$ cat config.mk
export PLATFORM = asap7
export DESIGN_NAME = minisrc_ctrl_seq_flat
export DESIGN_NICKNAME = d
export VERILOG_FILES = /design/src/rtl/minisrc_ctrl_seq_pkg.sv /design/src/rtl/minisrc_ctrl_seq_if.sv /design/src/rtl/minisrc_ctrl_seq_decode.sv /design/src/rtl/minisrc_ctrl_seq.sv /design/src/flat_wrapper.sv
export SDC_FILE = /design/constraint.sdc
export NUM_CORES = 1
export LEC_CHECK = 0
export BUFFER_PORTS_ARGS = -buffer_cell BUFx2_ASAP7_75t_R
export CAP_MARGIN = 20
export CORE_MARGIN = 1
export CORE_UTILIZATION = 51
export CORNER = BC
export CTS_BUF_LIST = BUFx4_ASAP7_75t_R BUFx8_ASAP7_75t_R BUFx16f_ASAP7_75t_R
export CTS_CLUSTER_SIZE = 28
export DETAILED_ROUTE_END_ITERATION = 10
export PLACE_DENSITY = 0.81
export SLEW_MARGIN = 20
export SYNTH_ARGS = -nofsm -noshare
export SYNTH_HDL_FRONTEND = slang
export SYNTH_SLANG_ARGS = --single-unit
$ cat constraint.sdc
# times in ps, capacitances in fF
create_clock -name Clock -period 590 [get_ports Clock]
set_clock_uncertainty 5 [all_clocks]
set_input_delay 29.5 -clock Clock [delete_from_list [all_inputs] [get_ports Clock]]
set_output_delay 29.5 -clock Clock [all_outputs]
set_load 0.5 [all_outputs]
$ cat src/rtl/minisrc_ctrl_seq_pkg.sv
// minisrc_ctrl_pkg: shared constants and helpers for the MiniSRC control sequencer.
// Contents: sizing localparams, step/state encoding, opcode values, ALU op codes,
// bit positions inside the BusSel / LoadEn / RegSel strobe vectors, and two
// per-opcode helpers (ALU op select, last execute step).
package minisrc_ctrl_pkg;

    localparam int DATA_W   = 32;
    localparam int OPC_LSB  = 27;
    localparam int MAX_STEP = 7;
    localparam int WAIT_MAX = 15;

    // State code doubles as the TState debug value: T-steps are their own index.
    typedef enum logic [3:0] {
        ST_T0    = 4'd0,
        ST_T1    = 4'd1,
        ST_T2    = 4'd2,
        ST_T3    = 4'd3,
        ST_T4    = 4'd4,
        ST_T5    = 4'd5,
        ST_T6    = 4'd6,
        ST_T7    = 4'd7,
        ST_HALT  = 4'hE,
        ST_RESET = 4'hF
    } state_t;

    typedef logic [4:0] opc_t;

    localparam opc_t OP_LD   = 5'd0;
    localparam opc_t OP_LDI  = 5'd1;
    localparam opc_t OP_ST   = 5'd2;
    localparam opc_t OP_ADD  = 5'd3;
    localparam opc_t OP_SUB  = 5'd4;
    localparam opc_t OP_AND  = 5'd5;
    localparam opc_t OP_OR   = 5'd6;
    localparam opc_t OP_SHR  = 5'd7;
    localparam opc_t OP_SHRA = 5'd8;
    localparam opc_t OP_SHL  = 5'd9;
    localparam opc_t OP_ROR  = 5'd10;
    localparam opc_t OP_ROL  = 5'd11;
    localparam opc_t OP_ADDI = 5'd12;
    localparam opc_t OP_ANDI = 5'd13;
    localparam opc_t OP_ORI  = 5'd14;
    localparam opc_t OP_MUL  = 5'd15;
    localparam opc_t OP_DIV  = 5'd16;
    localparam opc_t OP_NEG  = 5'd17;
    localparam opc_t OP_NOT  = 5'd18;
    localparam opc_t OP_BR   = 5'd19;
    localparam opc_t OP_JR   = 5'd20;
    localparam opc_t OP_JAL  = 5'd21;
    localparam opc_t OP_IN   = 5'd22;
    localparam opc_t OP_OUT  = 5'd23;
    localparam opc_t OP_MFHI = 5'd24;
    localparam opc_t OP_MFLO = 5'd25;
    localparam opc_t OP_NOP  = 5'd26;
    localparam opc_t OP_HALT = 5'd27;

    localparam logic [3:0] ALU_NOP  = 4'd0;
    localparam logic [3:0] ALU_ADD  = 4'd1;
    localparam logic [3:0] ALU_SUB  = 4'd2;
    localparam logic [3:0] ALU_AND  = 4'd3;
    localparam logic [3:0] ALU_OR   = 4'd4;
    localparam logic [3:0] ALU_SHR  = 4'd5;
    localparam logic [3:0] ALU_SHRA = 4'd6;
    localparam logic [3:0] ALU_SHL  = 4'd7;
    localparam logic [3:0] ALU_ROR  = 4'd8;
    localparam logic [3:0] ALU_ROL  = 4'd9;
    localparam logic [3:0] ALU_MUL  = 4'd10;
    localparam logic [3:0] ALU_DIV  = 4'd11;
    localparam logic [3:0] ALU_NEG  = 4'd12;
    localparam logic [3:0] ALU_NOT  = 4'd13;

    // BusSel bit positions (one-hot bus source)
    localparam int B_PC  = 0;
    localparam int B_ZLO = 1;
    localparam int B_ZHI = 2;
    localparam int B_MDR = 3;
    localparam int B_HI  = 4;
    localparam int B_LO  = 5;
    localparam int B_R   = 6;
    localparam int B_C   = 7;
    localparam int B_INP = 8;

    // LoadEn bit positions
    localparam int L_MAR  = 0;
    localparam int L_Z    = 1;
    localparam int L_PC   = 2;
    localparam int L_MDR  = 3;
    localparam int L_IR   = 4;
    localparam int L_Y    = 5;
    localparam int L_HI   = 6;
    localparam int L_LO   = 7;
    localparam int L_R    = 8;
    localparam int L_CON  = 9;
    localparam int L_OUTP = 10;

    // RegSel bit positions
    localparam int R_GRA = 0;
    localparam int R_GRB = 1;
    localparam int R_GRC = 2;
    localparam int R_BA  = 3;

    function automatic logic [3:0] alu_of(input opc_t op);
        logic [3:0] a;
        a = ALU_NOP;
        case (op)
            OP_ADD, OP_ADDI: a = ALU_ADD;
            OP_SUB:          a = ALU_SUB;
            OP_AND, OP_ANDI: a = ALU_AND;
            OP_OR,  OP_ORI:  a = ALU_OR;
            OP_SHR:          a = ALU_SHR;
            OP_SHRA:         a = ALU_SHRA;
            OP_SHL:          a = ALU_SHL;
            OP_ROR:          a = ALU_ROR;
            OP_ROL:          a = ALU_ROL;
            OP_MUL:          a = ALU_MUL;
            OP_DIV:          a = ALU_DIV;
            OP_NEG:          a = ALU_NEG;
            OP_NOT:          a = ALU_NOT;
            default:         a = ALU_NOP;
        endcase
        return a;
    endfunction

    // Index of the final T-step for each opcode; unknown opcodes behave as nop.
    function automatic logic [2:0] last_step(input opc_t op);
        logic [2:0] s;
        s = 3'd2;
        case (op)
            OP_LD:                                       s = 3'(MAX_STEP);
            OP_LDI:                                      s = 3'd5;
            OP_ST, OP_MUL, OP_DIV, OP_BR:                s = 3'd6;
            OP_ADD, OP_SUB, OP_AND, OP_OR, OP_SHR,
            OP_SHRA, OP_SHL, OP_ROR, OP_ROL,
            OP_ADDI, OP_ANDI, OP_ORI:                    s = 3'd5;
            OP_NEG, OP_NOT, OP_JAL:                      s = 3'd4;
            OP_JR, OP_IN, OP_OUT, OP_MFHI, OP_MFLO:      s = 3'd3;
            default:                                     s = 3'd2;
        endcase
        return s;
    endfunction

endpackage

$ cat src/rtl/minisrc_ctrl_seq_if.sv
// minisrc_ctrl_seq_if: signal bundle between the control sequencer and the MiniSRC datapath.
// master modport = sequencer (drives strobes/status, samples IR/CON/MemReady/StepEn).
// slave modport  = datapath/memory side (the reverse).
// Memory handshake: while a step holds Read or Write high, that strobe is the request;
// the access completes on the cycle MemReady=1 is seen, and only then does the step advance.
interface minisrc_ctrl_seq_if #(
    parameter int DATA_W = 32
);
    logic [DATA_W-1:0] IR;
    logic              CON;
    logic              MemReady;
    logic              StepEn;
    logic [8:0]        BusSel;
    logic [10:0]       LoadEn;
    logic [3:0]        RegSel;
    logic [3:0]        AluOp;
    logic              IncPC;
    logic              Read;
    logic              Write;
    logic              Run;
    logic [3:0]        TState;
    logic              MemErr;

    modport master (
        input  IR, CON, MemReady, StepEn,
        output BusSel, LoadEn, RegSel, AluOp, IncPC, Read, Write, Run, TState, MemErr
    );

    modport slave (
        output IR, CON, MemReady, StepEn,
        input  BusSel, LoadEn, RegSel, AluOp, IncPC, Read, Write, Run, TState, MemErr
    );
endinterface

$ cat src/rtl/minisrc_ctrl_seq_decode.sv
// minisrc_ctrl_seq_decode: combinational strobe decoder for the MiniSRC sequencer.
// Ports: i_state (current step), i_opc (opcode in effect), i_con (branch flag)
//   -> o_bus_sel, o_load_en, o_reg_sel, o_alu_op, o_inc_pc, o_read, o_write.
// RESET and HALT decode to all-zero strobes.
import minisrc_ctrl_pkg::*;

module minisrc_ctrl_seq_decode (
    input  state_t      i_state,
    input  opc_t        i_opc,
    input  logic        i_con,
    output logic [8:0]  o_bus_sel,
    output logic [10:0] o_load_en,
    output logic [3:0]  o_reg_sel,
    output logic [3:0]  o_alu_op,
    output logic        o_inc_pc,
    output logic        o_read,
    output logic        o_write
);
    always_comb begin
        o_bus_sel = '0;
        o_load_en = '0;
        o_reg_sel = '0;
        o_alu_op  = ALU_NOP;
        o_inc_pc  = 1'b0;
        o_read    = 1'b0;
        o_write   = 1'b0;
        case (i_state)
            ST_T0: begin
                o_bus_sel[B_PC] = 1'b1; o_load_en[L_MAR] = 1'b1;
                o_load_en[L_Z]  = 1'b1; o_inc_pc = 1'b1;
            end
            ST_T1: begin
                o_bus_sel[B_ZLO] = 1'b1; o_load_en[L_PC] = 1'b1;
                o_load_en[L_MDR] = 1'b1; o_read = 1'b1;
            end
            ST_T2: begin
                o_bus_sel[B_MDR] = 1'b1; o_load_en[L_IR] = 1'b1;
            end
            ST_T3: begin
                case (i_opc)
                    OP_LD, OP_LDI, OP_ST: begin
                        o_reg_sel[R_GRB] = 1'b1; o_reg_sel[R_BA] = 1'b1; o_load_en[L_Y] = 1'b1;
                    end
                    OP_ADD, OP_SUB, OP_AND, OP_OR, OP_SHR, OP_SHRA, OP_SHL, OP_ROR, OP_ROL,
                    OP_ADDI, OP_ANDI, OP_ORI: begin
                        o_reg_sel[R_GRB] = 1'b1; o_bus_sel[B_R] = 1'b1; o_load_en[L_Y] = 1'b1;
                    end
                    OP_MUL, OP_DIV: begin
                        o_reg_sel[R_GRA] = 1'b1; o_bus_sel[B_R] = 1'b1; o_load_en[L_Y] = 1'b1;
                    end
                    OP_NEG, OP_NOT: begin
                        o_reg_sel[R_GRB] = 1'b1; o_bus_sel[B_R] = 1'b1;
                        o_alu_op = alu_of(i_opc); o_load_en[L_Z] = 1'b1;
                    end
                    OP_BR: begin
                        o_reg_sel[R_GRA] = 1'b1; o_bus_sel[B_R] = 1'b1; o_load_en[L_CON] = 1'b1;
                    end
                    OP_JR: begin
                        o_reg_sel[R_GRA] = 1'b1; o_bus_sel[B_R] = 1'b1; o_load_en[L_PC] = 1'b1;
                    end
                    OP_JAL: begin
                        // Return address goes to R15, addressed through the Rb field.
                        o_bus_sel[B_PC] = 1'b1; o_reg_sel[R_GRB] = 1'b1; o_load_en[L_R] = 1'b1;
                    end
                    OP_IN: begin
                        o_bus_sel[B_INP] = 1'b1; o_reg_sel[R_GRA] = 1'b1; o_load_en[L_R] = 1'b1;
                    end
                    OP_OUT: begin
                        o_reg_sel[R_GRA] = 1'b1; o_bus_sel[B_R] = 1'b1; o_load_en[L_OUTP] = 1'b1;
                    end
                    OP_MFHI: begin
                        o_bus_sel[B_HI] = 1'b1; o_reg_sel[R_GRA] = 1'b1; o_load_en[L_R] = 1'b1;
                    end
                    OP_MFLO: begin
                        o_bus_sel[B_LO] = 1'b1; o_reg_sel[R_GRA] = 1'b1; o_load_en[L_R] = 1'b1;
                    end
                    default: ;
                endcase
            end
            ST_T4: begin
                case (i_opc)
                    OP_LD, OP_LDI, OP_ST: begin
                        o_bus_sel[B_C] = 1'b1; o_alu_op = ALU_ADD; o_load_en[L_Z] = 1'b1;
                    end
                    OP_ADD, OP_SUB, OP_AND, OP_OR, OP_SHR, OP_SHRA, OP_SHL, OP_ROR, OP_ROL: begin
                        o_reg_sel[R_GRC] = 1'b1; o_bus_sel[B_R] = 1'b1;
                        o_alu_op = alu_of(i_opc); o_load_en[L_Z] = 1'b1;
                    end
                    OP_ADDI, OP_ANDI, OP_ORI: begin
                        o_bus_sel[B_C] = 1'b1; o_alu_op = alu_of(i_opc); o_load_en[L_Z] = 1'b1;
                    end
                    OP_MUL, OP_DIV: begin
                        o_reg_sel[R_GRB] = 1'b1; o_bus_sel[B_R] = 1'b1;
                        o_alu_op = alu_of(i_opc); o_load_en[L_Z] = 1'b1;
                    end
                    OP_NEG, OP_NOT: begin
                        o_bus_sel[B_ZLO] = 1'b1; o_reg_sel[R_GRA] = 1'b1; o_load_en[L_R] = 1'b1;
                    end
                    OP_BR: begin
                        o_bus_sel[B_PC] = 1'b1; o_load_en[L_Y] = 1'b1;
                    end
                    OP_JAL: begin
                        o_reg_sel[R_GRA] = 1'b1; o_bus_sel[B_R] = 1'b1; o_load_en[L_PC] = 1'b1;
                    end
                    default: ;
                endcase
            end
            ST_T5: begin
                case (i_opc)
                    OP_LD, OP_ST: begin
                        o_bus_sel[B_ZLO] = 1'b1; o_load_en[L_MAR] = 1'b1;
                    end
                    OP_LDI, OP_ADD, OP_SUB, OP_AND, OP_OR, OP_SHR, OP_SHRA, OP_SHL, OP_ROR,
                    OP_ROL, OP_ADDI, OP_ANDI, OP_ORI: begin
                        o_bus_sel[B_ZLO] = 1'b1; o_reg_sel[R_GRA] = 1'b1; o_load_en[L_R] = 1'b1;
                    end
                    OP_MUL, OP_DIV: begin
                        o_bus_sel[B_ZLO] = 1'b1; o_load_en[L_LO] = 1'b1;
                    end
                    OP_BR: begin
                        o_bus_sel[B_C] = 1'b1; o_alu_op = ALU_ADD; o_load_en[L_Z] = 1'b1;
                    end
                    default: ;
                endcase
            end
            ST_T6: begin
                case (i_opc)
                    OP_LD: begin
                        o_read = 1'b1; o_load_en[L_MDR] = 1'b1;
                    end
                    OP_ST: begin
                        o_reg_sel[R_GRA] = 1'b1; o_bus_sel[B_R] = 1'b1; o_write = 1'b1;
                    end
                    OP_MUL, OP_DIV: begin
                        o_bus_sel[B_ZHI] = 1'b1; o_load_en[L_HI] = 1'b1;
                    end
                    OP_BR: begin
                        // Branch target is committed only when the condition flop is set.
                        if (i_con) begin
                            o_bus_sel[B_ZLO] = 1'b1; o_load_en[L_PC] = 1'b1;
                        end
                    end
                    default: ;
                endcase
            end
            ST_T7: begin
                if (i_opc == OP_LD) begin
                    o_bus_sel[B_MDR] = 1'b1; o_reg_sel[R_GRA] = 1'b1; o_load_en[L_R] = 1'b1;
                end
            end
            default: ;
        endcase
    end
endmodule

$ cat src/rtl/minisrc_ctrl_seq.sv
// minisrc_ctrl_seq: hardwired T-state control sequencer for the MiniSRC datapath.
// Ports: Clock, Clear (sync, active-high) and bus (minisrc_ctrl_seq_if.master):
//   in  IR, CON, MemReady, StepEn
//   out BusSel, LoadEn, RegSel, AluOp, IncPC, Read, Write, Run, TState, MemErr
// Build option: define SINGLE_STEP_EN to advance steps only on StepEn=1 cycles;
// without it the sequencer free-runs and StepEn is ignored.
// Holds the step state, memory wait counter, sticky MemErr and the latched opcode;
// all strobes come from minisrc_ctrl_seq_decode.
import minisrc_ctrl_pkg::*;

module minisrc_ctrl_seq #(
    parameter int DATA_W  = minisrc_ctrl_pkg::DATA_W,
    parameter int OPC_LSB = minisrc_ctrl_pkg::OPC_LSB
) (
    input  logic                 Clock,
    input  logic                 Clear,
    minisrc_ctrl_seq_if.master   bus
);
    state_t     r_state, w_state_nxt;
    logic [3:0] r_wait,  w_wait_nxt;
    logic       r_err,   w_err_nxt;
    opc_t       r_opc;

    opc_t        w_ir_opc, w_opc;
    logic [2:0]  w_last;
    logic        w_adv;
    logic        w_mem_busy;
    logic [8:0]  w_bus_sel;
    logic [10:0] w_load_en;
    logic [3:0]  w_reg_sel, w_alu_op;
    logic        w_inc_pc, w_read, w_write;
    logic        w_unused_bits;

    assign w_ir_opc = bus.IR[OPC_LSB +: 5];
    // During T2 the new IR is already presented, so the end-of-fetch decision
    // (nop/halt finish at T2) uses it directly; later steps use the latched copy.
    assign w_opc  = (r_state == ST_T2) ? w_ir_opc : r_opc;
    assign w_last = last_step(w_opc);
    assign w_unused_bits = ^{bus.IR, bus.StepEn};

`ifdef SINGLE_STEP_EN
    assign w_adv = bus.StepEn;
`else
    assign w_adv = 1'b1;
`endif

    assign w_mem_busy = w_read | w_write;

    minisrc_ctrl_seq_decode u_decode (
        .i_state   (r_state),
        .i_opc     (w_opc),
        .i_con     (bus.CON),
        .o_bus_sel (w_bus_sel),
        .o_load_en (w_load_en),
        .o_reg_sel (w_reg_sel),
        .o_alu_op  (w_alu_op),
        .o_inc_pc  (w_inc_pc),
        .o_read    (w_read),
        .o_write   (w_write)
    );

    always_ff @(posedge Clock) begin
        if (Clear) begin
            r_state <= ST_RESET;
            r_wait  <= 4'd0;
            r_err   <= 1'b0;
            r_opc   <= OP_NOP;
        end else begin
            r_state <= w_state_nxt;
            r_wait  <= w_wait_nxt;
            r_err   <= w_err_nxt;
            if (r_state == ST_T2) begin
                r_opc <= w_ir_opc;
            end
        end
    end

    always_comb begin
        w_state_nxt = r_state;
        w_wait_nxt  = r_wait;
        w_err_nxt   = r_err;
        case (r_state)
            ST_RESET: begin
                if (w_adv) w_state_nxt = ST_T0;
            end
            ST_HALT: ;
            default: begin
                if (w_mem_busy && !bus.MemReady) begin
                    // Access still pending: hold the step; give up after WAIT_MAX held cycles.
                    if (r_wait == 4'(WAIT_MAX)) begin
                        w_state_nxt = ST_HALT;
                        w_err_nxt   = 1'b1;
                        w_wait_nxt  = 4'd0;
                    end else begin
                        w_wait_nxt = r_wait + 4'd1;
                    end
                end else if (w_adv) begin
                    w_wait_nxt = 4'd0;
                    if (r_state[2:0] == w_last) begin
                        w_state_nxt = (w_opc == OP_HALT) ? ST_HALT : ST_T0;
                    end else begin
                        w_state_nxt = state_t'({1'b0, r_state[2:0] + 3'd1});
                    end
                end
            end
        endcase
    end

    assign bus.BusSel = w_bus_sel;
    assign bus.LoadEn = w_load_en;
    assign bus.RegSel = w_reg_sel;
    assign bus.AluOp  = w_alu_op;
    assign bus.IncPC  = w_inc_pc;
    assign bus.Read   = w_read;
    assign bus.Write  = w_write;
    assign bus.Run    = (r_state != ST_RESET) && (r_state != ST_HALT);
    assign bus.TState = r_state;
    assign bus.MemErr = r_err;
endmodule

$ cat src/flat_wrapper.sv
// flat-port wrapper written by rule: the top's interface ports become plain ports
module minisrc_ctrl_seq_flat 
#(
    parameter int DATA_W  = minisrc_ctrl_pkg::DATA_W,
    parameter int OPC_LSB = minisrc_ctrl_pkg::OPC_LSB
)
  (Clock, Clear, bus_IR, bus_CON, bus_MemReady, bus_StepEn, bus_BusSel, bus_LoadEn, bus_RegSel, bus_AluOp, bus_IncPC, bus_Read, bus_Write, bus_Run, bus_TState, bus_MemErr);
  minisrc_ctrl_seq_if #(.DATA_W(DATA_W)) bus_i ();
  input  logic Clock;
  input  logic Clear;
  input wire logic [$bits(bus_i.IR)-1:0] bus_IR;
  input wire logic [$bits(bus_i.CON)-1:0] bus_CON;
  input wire logic [$bits(bus_i.MemReady)-1:0] bus_MemReady;
  input wire logic [$bits(bus_i.StepEn)-1:0] bus_StepEn;
  output wire logic [$bits(bus_i.BusSel)-1:0] bus_BusSel;
  output wire logic [$bits(bus_i.LoadEn)-1:0] bus_LoadEn;
  output wire logic [$bits(bus_i.RegSel)-1:0] bus_RegSel;
  output wire logic [$bits(bus_i.AluOp)-1:0] bus_AluOp;
  output wire logic [$bits(bus_i.IncPC)-1:0] bus_IncPC;
  output wire logic [$bits(bus_i.Read)-1:0] bus_Read;
  output wire logic [$bits(bus_i.Write)-1:0] bus_Write;
  output wire logic [$bits(bus_i.Run)-1:0] bus_Run;
  output wire logic [$bits(bus_i.TState)-1:0] bus_TState;
  output wire logic [$bits(bus_i.MemErr)-1:0] bus_MemErr;
  assign bus_i.IR = bus_IR;
  assign bus_i.CON = bus_CON;
  assign bus_i.MemReady = bus_MemReady;
  assign bus_i.StepEn = bus_StepEn;
  assign bus_BusSel = bus_i.BusSel;
  assign bus_LoadEn = bus_i.LoadEn;
  assign bus_RegSel = bus_i.RegSel;
  assign bus_AluOp = bus_i.AluOp;
  assign bus_IncPC = bus_i.IncPC;
  assign bus_Read = bus_i.Read;
  assign bus_Write = bus_i.Write;
  assign bus_Run = bus_i.Run;
  assign bus_TState = bus_i.TState;
  assign bus_MemErr = bus_i.MemErr;
  minisrc_ctrl_seq #(.DATA_W(DATA_W), .OPC_LSB(OPC_LSB)) u_core (.Clock(Clock), .Clear(Clear), .bus(bus_i));
endmodule
# After elaboration in Yosys (flattened, before gate mapping)

Memories as Yosys holds them, arrays and structs flattened.
Cells that the tools add are included.

Bits in read-only memories: 608
Logic and storage cells: 137
Register bits: 14
Memory bits (writable): 0
Output and inout bits: 37
Bits in latches: 0
Memories: 5

Memory list:

| memory          | words | width | rd ports | clocked after memory_dff | write ports | line                        | text |
|---|---|---|---|---|---|---|---|
| (no name shown) | 32    | 4     | 1        | 0                        | 0           | minisrc_ctrl_seq_pkg.sv:105 | `case (op)` |
| (no name shown) | 32    | 4     | 1        | 0                        | 0           | minisrc_ctrl_seq_pkg.sv:105 |  |
| (no name shown) | 32    | 4     | 1        | 0                        | 0           | minisrc_ctrl_seq_pkg.sv:105 |  |
| (no name shown) | 32    | 4     | 1        | 0                        | 0           | minisrc_ctrl_seq_pkg.sv:105 |  |
| (no name shown) | 32    | 3     | 1        | 0                        | 0           | minisrc_ctrl_seq_pkg.sv:128 | `case (op)` |

Reduce and logical (&&, ||, !) cells: 23
Shift-type cells: 0
Div/mod/pow operators: 0
Order comparisons: 0
$mul: 0
Muxes and demuxes: 60
Eq/ne operators: 40
Add/sub/neg operators: 2
Bitwise logic cells: 3

Operators with widths:

| cell                                                            | count |
|---|---|
| 5-bit == test, second input constant                            | 11 |
| 5-bit by 4-bit == test with 1-bit output, second input constant | 8 |
| 1-bit 2-to-1 mux                                                | 34 |
| 4-bit 2-to-1 mux                                                | 7 |
| 5-bit by 3-bit == test with 1-bit output, second input constant | 4 |
| 19-bit OR reduction                                             | 1 |
| 18-bit OR reduction                                             | 1 |
| 17-bit OR reduction                                             | 1 |
| 4-bit by 3-bit == test with 1-bit output, second input constant | 4 |
| 1-bit case mux with 4 select lines                              | 4 |
| 4-bit case mux with 4 select lines                              | 1 |
| 13-bit OR reduction                                             | 1 |
| 4-bit == test, second input constant                            | 3 |
| 1-bit case mux with 2 select lines                              | 6 |
| 4-bit case mux with 3 select lines                              | 1 |
| 12-bit OR reduction                                             | 1 |
| 5-bit by 2-bit == test with 1-bit output, second input constant | 2 |
| 3-bit OR reduction                                              | 3 |
| 9-bit OR reduction                                              | 1 |
| 4-bit by 2-bit == test with 1-bit output, second input constant | 2 |
| 4-bit inequality test, second input constant                    | 2 |
| 4-bit case mux with 2 select lines                              | 1 |
| 2-bit OR reduction                                              | 4 |
| 8-bit OR reduction                                              | 1 |
| other kinds (20)                                                | 24 |

# Longest topological paths before layout

Gate-level depths: netlist of run 1.

Depth in word-level cells: 9
Depth in mapped cells: 12

# Hierarchy

From an unflattened synthesis of run 1, not the netlist that was laid out.

Cell total of the unflattened synthesis: 266
Area total of the unflattened synthesis: 29.204 µm²

By module, submodules not included:

| module                  | cells each | area each (µm²) | instances |
|---|---|---|---|
| minisrc_ctrl_seq        | 144        | 17.642          | 1 |
| minisrc_ctrl_seq_decode | 122        | 11.562          | 1 |

# Least setup slack after synthesis of run 1

No wires, ideal clock.

Kind: register -> register
Start point: register u_core.r_state[2] (netlist: u_core.bus.TState[2])
End point: register u_core.r_state[1] (netlist: u_core.bus.TState[1])
Data arrival time: 274.9 ps
Stages on the path, launching flop included: 12
Setup slack: 301.1 ps
Cells stage by stage: DFFHQNx1 NAND2x2 OR3x1 BUFx6f INVx4 BUFx12f AOI211x1 AO33x2 AO221x1 OR4x1 OA211x2 OR3x1

Cells in the longest elaborated chain, start to end: 9
Elaborated cells between the ends (all ways): 24
Those cells by class: eq/ne: 9; mux: 9; bitwise: 2; reduce/logical: 3; memory: 1

RTL lines:

| item                                                           | line                   | text |
|---|---|---|
| start, declared                                                | minisrc_ctrl_seq.sv:19 | `state_t r_state, w_state_nxt;` |
| start signal, assigned                                         | minisrc_ctrl_seq.sv:69 | `r_state <= w_state_nxt;` |
| branches (longest 9 deep; another with memory read 32 x 3 bit) | --                     |  |

Several ways; the timed one is not identified.
A chain may end at the register's enable or synchronous reset.

# Final worst setup path of run 1

Start point: register u_core.r_state[0] (netlist: u_core.bus.TState[0])
End point: output bus_LoadEn[8]

Cells in the longest elaborated chain, start to end: 6
Elaborated cells between the ends (all ways): 34
Those cells by class: eq/ne: 24; mux: 6; reduce/logical: 4

RTL lines:

| item                                                             | line                                                                                         | text |
|---|---|---|
| 4-bit by 2-bit == test with 1-bit output                         | minisrc_ctrl_seq.sv:37                                                                       | `assign w_opc = (r_state == ST_T2) ? w_ir_opc : r_opc;` |
| 5-bit 2-to-1 mux                                                 | --                                                                                           |  |
| 5-bit by 1-bit == test with 1-bit output (tied with other cells) | minisrc_ctrl_seq_decode.sv:109                                                               | `case (i_opc)` |
| 13-bit OR reduction (tied with other cells)                      | --                                                                                           |  |
| 1-bit 2-to-1 mux, on equally long branches                       | minisrc_ctrl_seq_decode.sv:109, minisrc_ctrl_seq_decode.sv:40, minisrc_ctrl_seq_decode.sv:81 |  |
| 1-bit case mux with 4 select lines *                             | minisrc_ctrl_seq_decode.sv:27                                                                | `case (i_state)` |
| end, declared                                                    | flat_wrapper.sv:16                                                                           | `output wire logic [$bits(bus_i.LoadEn)-1:0] bus_LoadEn;` |

Every way passes the cells marked *; elsewhere a longest branch is shown, timed or not.

==> reports/metrics.yaml, run 1 <==
global_routing:
  overall_track_demand_over_capacity_in_global_routing_pct: 8.95
  via_count_of_the_first_global_routing_pass: 2331
  global_route_wire_length_before_repair_mm: 1.07
  total_global_routing_overflow: 0
  grt_max_degree: 23
timing:
  drv_slew: 0
  finalWorstPathRequiredPeriod_ps: 418
  finalSetupViolations: 0
  maxClockFrequency_mhz: 2390
  period_share_pct: 70.8
  max_slew_margin_pct: 59.0
  worst_hold_slack_ps: 2.59
  rsz0062_at_grt: "false"
  final-hold-violation-count: 0
  timing_worst_slew_pin_value_ps: 131
  totalNegativeSetupSlack_ps: 0
synthesis:
  synth-compound-area-share_pct: 33.6
  ys_ff_latch: 14
  synth-async-reset-ratio_pct: 0
  syn-instance-count: 263
  synth.avg_cell_area_um2: 0.109
  yosys.area_share.simple_pct: 40.1
  synth-main-ff-cell: "DFFHQNx1"
  synth.cell_area_um2: 28.6
  synth.net_count: 300
  yosys_warnings: 1
  synth_comb_area_leader: "simple AND/OR/NAND/NOR gates"
  yosysSeqAreaShare_pct: 14.3
  synth_xor_area_share_pct: 2.24
  netlist-cell-type-count: 36
  fraction_of_the_mapped_netlist_area_in_adder_cells_pct: 0
route:
  routedWlPerCell_um: 1.92
  m4_length_um: 83
  vias: 2627
  post_route_m2_wirelength_um: 240
  drt-pass1-iter-count: 3
  route.final.wire_length_um: 660
  ant_nets: 0
  vias_per_cell: 7.64
  m3_wirelength_um: 319
  remaining_drc_errors: 0
  first_iter_violations: 93
critical_path:
  critPathLaunchType: "flip-flop"
  worst-path-max-fanout: 21
  worst_ep_required_time_ps: 556
  critPathCaptureType: "output port"
  critical_path_arrival_ps: 383
  criticalPathCategory: "flip-flop to output port"
power:
  p_switching_uw: 94.3
  intPower_uw: 123
  switching_share_pct: 43.4
  power_frac_seq_pct: 27.7
  vdd_drop_max_mv: 1.84
  combinationalPowerShare_pct: 57.9
  cellPowerDensity_nw_per_um2: 6790
  leakage_uw: 0.0230
  clockPowerShare_pct: 14.4
cts:
  cts_tree: "done"
  cts.repair.resized: 0
  cts_root_buffer: "BUFx4"
  hold_fix_buffer_count_after_cts: 0
  cts_num_sinks: 14
  worst_skew_pair.late_latency_ps: 37
  post_cts_repair_setup_buffers: 0
  htree_levels: 1
  cts-root-to-sink-buffers: 2
  clock_transition_at_the_registers_of_the_reported_paths_ps: 13
  number_of_buffers_inserted_during_clock_tree_synthesis: 3
floorplanning:
  die_area_um2: 90.0
  num_io_pins: 74
  core_box_area_um2: 54.3
  die-width_um: 9.49
  chip_height_um: 9.49
  std_cell_rows: 27
  initial_core_util_pct: 52.6
placed_design:
  port_buffers: 45
  place_hpwl_um: 507
  total_cell_area_at_the_placement_stage_um2: 31.5
  gp_routability_congestion: 0.536
min_path:
  hold_path_class: "primary input to flip-flop"
layout:
  fill_cells: 313
  num-nets-final: 328
  post-route-cell-area_um2: 32.0
  areaGrowthSynthToFinish_pct: 12.0
  antenna-diode-count: 0
  drive_gt1_share_pct: 39.7
run_status:
  outcome: "finished, final reports clean"
run:
  max_cap_viol_count: 0
## metrics by stage
step                utilization (%)  std cells  worst slack [ps]  power, uW
finish                         58.9        344               172        217
global route                   58.9        344               160        224
CTS                            58.9        344               177        216
detailed placement             58.1        340               205        186
global placement               58.1        340               205        185
floorplan                         -        263               301        174
## cell type report
type	instances	area, um^2	share of cell area, %
clock buffers	4	0.481	1.50
flip-flops and latches	14	4.08	12.8
repair buffers	45	3.28	10.2
inverters	19	0.904	2.82
well taps	54	1.57	4.92
multi-input cells	208	21.7	67.8
## power by group through the flow
| stage | Combinational, uW | Clock [uW] | Sequential (uW) |
|---|---|---|---|
| 6_report | 126 | 31.3 | 60.1 |
| 3_5_place_dp | 124 | 0 | 61.2 |
| 3_3_place_gp | 124 | 0 | 61.2 |
| 4_1_cts | 125 | 31.5 | 60.1 |
| 5_1_grt | 130 | 32.5 | 60.8 |
| 2_1_floorplan | 121 | 0 | 53.0 |
## path summary, 6_finish.rpt
path	from	end	slack [ps]	depth (start not counted)
setup / recovery	u_core.bus.TState[0]	bus_LoadEn[8]	172	10
hold / removal	Clear	u_core.bus.MemErr	3	2
setup reg to reg	u_core.bus.TState[0]	u_core.bus.TState[1]	202	9
hold reg to reg	u_core.r_wait[3]	u_core.r_wait[3]	41	2
## cell families (layout without fill, tap and decap cells)
logic type                after synthesis  count (layout)
buffers and inverters                  41              68
AOI/OAI and AO/OA                      80              80
and+or+nand+nor                       124             124
xor gates and xnor gates                4               4
DFF                                    14              14
## worst max-delay path, cell delays in order, from the launching register on
cell      delay [ps]
DFFHQNx1          91
INVx3             27
OR3x1             52
INVx4             23
AOI21x1           28
AND2x2            25
AND5x1            21
AO21x1            20
AO21x1            17
OR3x1             20
BUFx2             13
## cells in the mapped netlist (2+ instances only)
master / count / area [um^2]
AND5x1: 5 / 0.583
OA21x2: 6 / 0.612
OA211x2: 4 / 0.467
AO21x1: 30 / 2.62
AO31x2: 4 / 0.933
OR4x1: 4 / 0.408
AO32x1: 9 / 1.05
NOR2x1: 7 / 0.612
AO33x2: 2 / 0.292
OA31x2: 3 / 0.656
AND2x2: 35 / 3.06
OR3x1: 14 / 1.22
BUFx2: 18 / 1.31
NOR3x1: 2 / 0.321
BUFx3: 2 / 0.175
XNOR2x2: 4 / 0.642
AO221x1: 5 / 0.729
INVx1: 17 / 0.744
OAI21x1: 4 / 0.467
DFFHQNx1: 14 / 4.08
AND4x1: 7 / 0.714
OR2x2: 5 / 0.437
AND3x1: 23 / 2.01
AOI211x1: 2 / 0.350
NAND2x1: 19 / 1.66
AOI21x1: 8 / 0.933
## metal layers
| layer | part of all wire [%] | track usage, % | vias to the layer above |
|---|---|---|---|
| M7 | 0 | 0 | - |
| M6 | 0 | 0 | 0 |
| M5 | 2.6 | 1.82 | 0 |
| M4 | 13 | 2.30 | 23 |
| M3 | 48 | 18.1 | 230 |
| M2 | 36 | 20.9 | 1362 |
| M1 | - | - | 1012 |
## sequential cells by signal (all words and copies together) (netlist names)
signal             count
u_core.r_wait          4
u_core.r_opc           5
u_core.bus.TState      4
u_core.bus.MemErr      1
## layout by cell type, fill, tap and decap left out, types with 3 or more instances in the layout
| master | netlist | routed |
|---|---|---|
| BUFx2 | 18 | 45 |
| AND2x2 | 35 | 35 |
| AO21x1 | 30 | 30 |
| AND3x1 | 23 | 23 |
| NAND2x1 | 19 | 19 |
| INVx1 | 17 | 17 |
| OR3x1 | 14 | 14 |
| DFFHQNx1 | 14 | 14 |
| AO32x1 | 9 | 9 |
| AOI21x1 | 8 | 8 |
| NOR2x1 | 7 | 7 |
| AND4x1 | 7 | 7 |
| OA21x2 | 6 | 6 |
| AND5x1 | 5 | 5 |
| OR2x2 | 5 | 5 |
| AO221x1 | 5 | 5 |
| AO31x2 | 4 | 4 |
| OR4x1 | 4 | 4 |
| OAI21x1 | 4 | 4 |
| OA211x2 | 4 | 4 |
| XNOR2x2 | 4 | 4 |
| OA31x2 | 3 | 3 |
| BUFx4 | 0 | 3 |
(Power assumes the default switching activity.)
==> inputs of run 2 (changes only) <==
CORE_UTILIZATION = 48   (was 51)
PLACE_DENSITY = 0.8   (was 0.81)
clock period = 380 ps   (was 590 ps; I/O delays follow)
==> run 2 against run 1 <==
  * Clock power increased by 13%
  * Critical endpoint unchanged
  * Setup slack worse by 140 ps
  * Largest cell class unchanged
  * Worst hold slack improved by 0.21 ps
  * Utilization fell by 3.2 points
  * Sequential share of layout area down 0.12 points
  * Highest routed layer unchanged
==> reports/metrics.yaml, run 2 (synthesis gave the netlist of run 1 again) <==
run_status:
  outcome: "finished, final reports clean"  # unchanged
layout:
  top_library_cells_by_usage_in_the_layout_fill_and_taps_aside: "BUFx2 (46), AND2x2 (35), AO21x1 (30)"  # was BUFx2 (45), AND2x2 (35), AO21x1 (30)
  drive_gt1_share_pct: 40.5  # was 39.7%
  areaGrowthSynthToFinish_pct: 13.1  # was 12.0%
  largest_register_ffs: 5  # unchanged
  antenna-diode-count: 0  # unchanged
  num-nets-final: 333  # was 328
  max_flop_register: "u_core.r_opc"  # unchanged
  stdcell_count: 350  # was 344
  post-route-cell-area_um2: 32.3  # was 32.0 um^2
  leading_cell_type_in_the_layout_fill_and_taps_excluded: "BUFx2"  # unchanged
power:
  cellPowerDensity_nw_per_um2: 10100  # was 6790 nW/um^2
  power_frac_seq_pct: 24.4  # was 27.7%
  intPower_uw: 183  # was 123 uW
  switching_share_pct: 44.2  # was 43.4%
  total_power_uw: 328  # was 217 uW
  clockPowerShare_pct: 10.8  # was 14.4%
  combinationalPowerShare_pct: 64.8  # was 57.9%
  p_switching_uw: 145  # was 94.3 uW
  vdd_drop_max_mv: 2.44  # was 1.84 mV
  leakage_uw: 0.0232  # was 0.0230 uW
route:
  route.final.wire_length_um: 658  # was 660 um
  drt-pass1-iter-count: 3  # unchanged
  routedWlPerCell_um: 1.88  # was 1.92 um
  vias: 2618  # was 2627
  ant_nets: 0  # unchanged
  remaining_drc_errors: 0  # unchanged
  vias_per_cell: 7.48  # was 7.64
  first_iter_violations: 76  # was 93
timing:
  maxClockFrequency_mhz: 2840
  period_share_pct: 92.8
  rsz0062_at_grt: "false"  # unchanged
  drv_slew: 0  # unchanged
  final-hold-violation-count: 0  # unchanged
  max_slew_margin_pct: 75.7  # was 59.0%
  totalNegativeSetupSlack_ps: 0  # unchanged
  timing_worst_slew_pin_value_ps: 77.7  # was 131 ps
  finalWorstPathRequiredPeriod_ps: 353
  finalSetupViolations: 0  # unchanged
placed_design:
  place_hpwl_um: 515  # was 507 um
  gp_routability_congestion: 0.548  # was 0.536
  port_buffers: 45  # unchanged
  total_cell_area_at_the_placement_stage_um2: 31.9  # was 31.5 um^2
  placed_cells: 346  # was 340
global_routing:
  overall_track_demand_over_capacity_in_global_routing_pct: 8.27  # was 8.95%
  total_global_routing_overflow: 0  # unchanged
  via_count_of_the_first_global_routing_pass: 2276  # was 2331
  global_route_wire_length_before_repair_mm: 1.06  # was 1.07 mm
  grt_max_degree: 21  # was 23
critical_path:
  criticalPathCategory: "flip-flop to output port"  # unchanged
  cp_top_family: "simple AND/OR/NAND/NOR gates"  # unchanged
  critPathCaptureType: "output port"  # unchanged
  worst_ep_required_time_ps: 356  # was 556 ps
  critPathMaxStageDelay_ps: 54  # was 91 ps
  sequence_of_cells_on_the_critical_path: "NAND2x2 -> OR3x1 -> INVx4 -> AOI21x1 -> AND2x2 -> AND5x1 -> AO21x1 -> AO21x1 -> OR3x1 -> BUFx2"  # was INVx3 -> OR3x1 -> INVx4 -> AOI21x1 -> AND2x2 -> AND5x1 -> AO21x1 -> AO21x1 -> OR3x1 -> BUFx2
  critical_path_arrival_ps: 329  # was 383 ps
  worst-path-buf-inv: 2  # was 3
  crit_slowest_cell: "DFFHQNx1"  # unchanged
  critPathLaunchType: "flip-flop"  # unchanged
  worst-path-max-fanout: 12  # was 21
cts:
  cts_root_buffer: "BUFx4"  # unchanged
  htree_levels: 1  # unchanged
  post_cts_repair_setup_buffers: 0  # unchanged
  cts_num_sinks: 14  # unchanged
  cts-root-to-sink-buffers: 2  # unchanged
  clock_transition_at_the_registers_of_the_reported_paths_ps: 12  # was 13 ps
  hold_fix_buffer_count_after_cts: 1  # was 0
  cts.repair.resized: 0  # unchanged
  cts_tree: "done"  # unchanged
  number_of_buffers_inserted_during_clock_tree_synthesis: 3  # unchanged
  worst_skew_pair.late_latency_ps: 36  # was 37 ps
min_path:
  hold_path_class: "primary input to flip-flop"  # unchanged
floorplanning:
  num_io_pins: 74  # unchanged
  die_area_um2: 94.4  # was 90.0 um^2
  core_box_area_um2: 58.0  # was 54.3 um^2
  std_cell_rows: 28  # was 27
  die-width_um: 9.72  # was 9.49 um
  initial_core_util_pct: 49.3  # was 52.6%
  chip_height_um: 9.72  # was 9.49 um
run:
  max_cap_viol_count: 0  # unchanged
[run 2: cell types whose count changed in the layout (fill, tap and decap cells not counted)]
cell | previous run | this run
BUFx3 | 0 | 4
BUFx8 | 1 | 0
BUFx2 | 45 | 46
[run 2: worst paths after layout]
path / start / to / slack (ps) / depth (start not counted)
worst min register to register: u_core.r_wait[3] / u_core.r_wait[3] / 41 / 2
worst min-delay path: Clear / u_core.bus.MemErr / 3 / 3
worst max register to register: u_core.bus.TState[2] / u_core.bus.TState[1] / 48 / 9
worst max-delay path: u_core.bus.TState[2] / bus_LoadEn[8] / 27 / 10
[run 2: final cells by class]
cell class / instances / area (um^2)
fill: 351 / 25.6
multi-input combinational: 208 / 21.7
sequential: 14 / 4.08
timing repair buffer: 50 / 3.70
tap: 56 / 1.63
inverter: 19 / 0.904
clock buffer: 3 / 0.306
[run 2: worst min-delay path: stages]
cell and delay [ps]:
BUFx2 10, BUFx2 17, NOR2x1 10
[run 2: metal layers]
| layer | global-route usage (%) | routed length, um | vias to the layer above |
|---|---|---|---|
| M2 | 20.0 | 256 | 1368 |
| M5 | 1.67 | 13 | 0 |
| M3 | 16.6 | 321 | 204 |
| M7 | 0 | 0 | - |
| M6 | 0 | 0 | 0 |
| M1 | - | - | 1021 |
| M4 | 1.52 | 66 | 25 |
[run 2: power groups by stage]
stage | clock network [uW] | registers, uW | logic [uW]
2_1_floorplan | 0 | 82.3 | 187
3_3_place_gp | 0 | 81.4 | 210
3_5_place_dp | 0 | 81.9 | 210
4_1_cts | 35.3 | 80.1 | 211
5_1_grt | 36.6 | 80.6 | 220
6_report | 35.3 | 80.0 | 212
[run 2: per-stage QoR]
stage          util [%]  hold slack (ps)  worst slack, ps
3_5_place_dp       55.1             30.7             46.7
6_report           55.8             2.81             27.3
3_3_place_gp       55.1             30.9             48.7
2_1_floorplan         -             29.0             91.1
4_1_cts            55.8             2.92             30.4
5_1_grt            55.8             3.75             17.6
==> inputs of run 3 (changes only) <==
clock period = 300 ps   (was 380 ps; I/O delays follow)
==> run 3 against run 2 <==
  * Setup slack worse by 24 ps
  * Register-to-register slack worse by 42 ps
  * Utilization is 7.6 points higher
  * Largest power group unchanged
  * Largest cell class unchanged
  * Global-route usage is 0.41 points higher
  * Flip-flop and latch count stayed put
  * Clock power is 73% higher
  * Clock-buffer cell count is 1 higher
  * Design area is 14% higher
==> reports/metrics.yaml, run 3 (synthesis gave the netlist of run 1 again) <==
floorplanning:
  initial_core_util_pct: 49.3  # unchanged
  core_box_area_um2: 58.0  # unchanged
  die_area_um2: 94.4  # unchanged
  die-width_um: 9.72  # unchanged
  num_io_pins: 74  # unchanged
  chip_height_um: 9.72  # unchanged
  std_cell_rows: 28  # unchanged
timing:
  drv_slew: 0  # unchanged
  finalSetupViolations: 0  # unchanged
  period_share_pct: 99.1
  timing_worst_slew_pin_value_ps: 57.8  # was 77.7 ps
  finalWorstPathRequiredPeriod_ps: 297
  final-hold-violation-count: 0  # unchanged
  maxClockFrequency_mhz: 3360
  max_slew_margin_pct: 81.9  # was 75.7%
  rsz0062_at_grt: "true"  # was false
power:
  combinationalPowerShare_pct: 66.4  # was 64.8%
  vdd_drop_max_mv: 3.31  # was 2.44 mV
  p_switching_uw: 203  # was 145 uW
  switching_share_pct: 41.0  # was 44.2%
  leakage_uw: 0.0288  # was 0.0232 uW
  clockPowerShare_pct: 12.4  # was 10.8%
  total_power_uw: 495  # was 328 uW
  intPower_uw: 292  # was 183 uW
  power_frac_seq_pct: 21.3  # was 24.4%
  cellPowerDensity_nw_per_um2: 13500  # was 10100 nW/um^2
run:
  max_cap_viol_count: 0  # unchanged
global_routing:
  total_global_routing_overflow: 0  # unchanged
  grt_max_degree: 21  # unchanged
  overall_track_demand_over_capacity_in_global_routing_pct: 8.68  # was 8.27%
  via_count_of_the_first_global_routing_pass: 2437  # was 2276
  global_route_wire_length_before_repair_mm: 1.13  # was 1.06 mm
run_status:
  outcome: "finished, final reports clean"  # unchanged
route:
  route.final.wire_length_um: 724  # was 658 um
  drt-pass1-iter-count: 4  # was 3
  vias_per_cell: 7.14  # was 7.48
  vias: 2784  # was 2618
  m4_length_um: 71  # was 66 um
  routedWlPerCell_um: 1.86  # was 1.88 um
  first_iter_violations: 55  # was 76
  remaining_drc_errors: 0  # unchanged
  ant_nets: 0  # unchanged
  post_route_m2_wirelength_um: 265  # was 256 um
  m3_wirelength_um: 370  # was 321 um
layout:
  leading_cell_type_in_the_layout_fill_and_taps_excluded: "BUFx2"  # unchanged
  finish.utilization_pct: 63.4  # was 55.8%
  post-route-cell-area_um2: 36.7  # was 32.3 um^2
  max_flop_register: "u_core.r_opc"  # unchanged
  num-nets-final: 372  # was 333
  areaGrowthSynthToFinish_pct: 28.5  # was 13.1%
  top_library_cells_by_usage_in_the_layout_fill_and_taps_aside: "BUFx2 (45), BUFx3 (38), AND2x2 (33)"  # was BUFx2 (46), AND2x2 (35), AO21x1 (30)
  antenna-diode-count: 0  # unchanged
  largest_register_ffs: 5  # unchanged
  drive_gt1_share_pct: 50.6  # was 40.5%
  fill_cells: 314  # was 351
critical_path:
  critPathCaptureType: "output port"  # unchanged
  worst_ep_required_time_ps: 280  # was 356 ps
  critPathLaunchType: "flip-flop"  # unchanged
  criticalPathCategory: "flip-flop to output port"  # unchanged
  r2r_cells: 10  # was 9
  critical_path_arrival_ps: 277  # was 329 ps
  worst-path-max-fanout: 12  # unchanged
placed_design:
  total_cell_area_at_the_placement_stage_um2: 32.9  # was 31.9 um^2
  place_hpwl_um: 540  # was 515 um
  port_buffers: 45  # unchanged
  gp_routability_congestion: 0.545  # was 0.548
min_path:
  hold_path_class: "primary input to flip-flop"  # unchanged
  hold_depth: 3  # unchanged
cts:
  cts_tree: "done"  # unchanged
  cts_root_buffer: "BUFx4"  # unchanged
  cts-root-to-sink-buffers: 2  # unchanged
  htree_levels: 1  # unchanged
  clock_transition_at_the_registers_of_the_reported_paths_ps: 13  # was 12 ps
  cts_num_sinks: 14  # unchanged
  worst_skew_pair.late_latency_ps: 37  # was 36 ps
  number_of_buffers_inserted_during_clock_tree_synthesis: 3  # unchanged
## run 3: cell count changes in the layout (fill, tap and decap cells not counted), moves of 3 or more
cell      delta
BUFx6f       +5
AO21x2       +3
DFFHQNx1     -3
DFFHQNx2     +3
AO21x1       -3
BUFx3       +34
## run 3: routing by layer
layer,track usage [%],part of all wire (%),vias up
M1,-,-,1100
M2,20.1,37,1442
M3,18.5,51,220
M4,1.22,9.8,22
M5,1.63,2.1,0
M6,0,0,0
M7,0,0,-
## run 3: through the flow
stage | std cells | hold slack (ps) | setup TNS [ps] | setup WS, ps
6_report | 390 | 1.58 | 0 | 2.82
3_3_place_gp | 357 | 27.0 | 0 | 10.2
2_1_floorplan | 263 | 25.0 | 0 | 11.1
5_1_grt | 390 | 1.38 | -12.0 | -3.23
3_5_place_dp | 357 | 26.9 | 0 | 7.99
4_1_cts | 374 | 1.72 | 0 | 1.32
## run 3: area by class of cell
cell class | instances | area [um^2] | share of cell area (%)
well taps | 56 | 1.63 | 4.45
multi-input cells | 208 | 22.1 | 60.1
clock buffers | 4 | 0.481 | 1.31
inverters | 19 | 0.977 | 2.66
repair buffers | 89 | 7.45 | 20.3
flip-flops and latches | 14 | 4.13 | 11.2
## run 3: timing repair
action	4_1_cts	5_1_grt
pin swaps	5	12
hold buffers	2	0
setup buffers	11	16
endpoints found under the setup margin	16	8
endpoints found under the hold margin	4	0
gates resized for setup	11	16
## run 3: final timing paths
check,from,to,slack (ps)
min reg2reg,u_core.r_wait[3],u_core.r_wait[3],41
max,u_core.bus.TState[0],bus_AluOp[0],3
max reg2reg,u_core.bus.TState[2],u_core.bus.TState[1],7
min,Clear,u_core.r_opc[4],2
## run 3: critical path: stages (launching register included)
cell	delay [ps]
DFFHQNx1	47
INVx3	8
BUFx3	18
OR4x1	34
AND2x2	29
AND4x1	22
AOI21x1	14
NAND2x1	9
AO32x1	25
AO21x1	17
BUFx2	13
## run 3: power groups by stage
| stage | clock [uW] | sequential [uW] | combinational (uW) |
|---|---|---|---|
| detailed placement | 0 | 104 | 281 |
| floorplan | 0 | 104 | 237 |
| global placement | 0 | 104 | 280 |
| finish | 61.2 | 105 | 328 |
| global route | 63.5 | 106 | 339 |
| CTS | 61.2 | 104 | 301 |
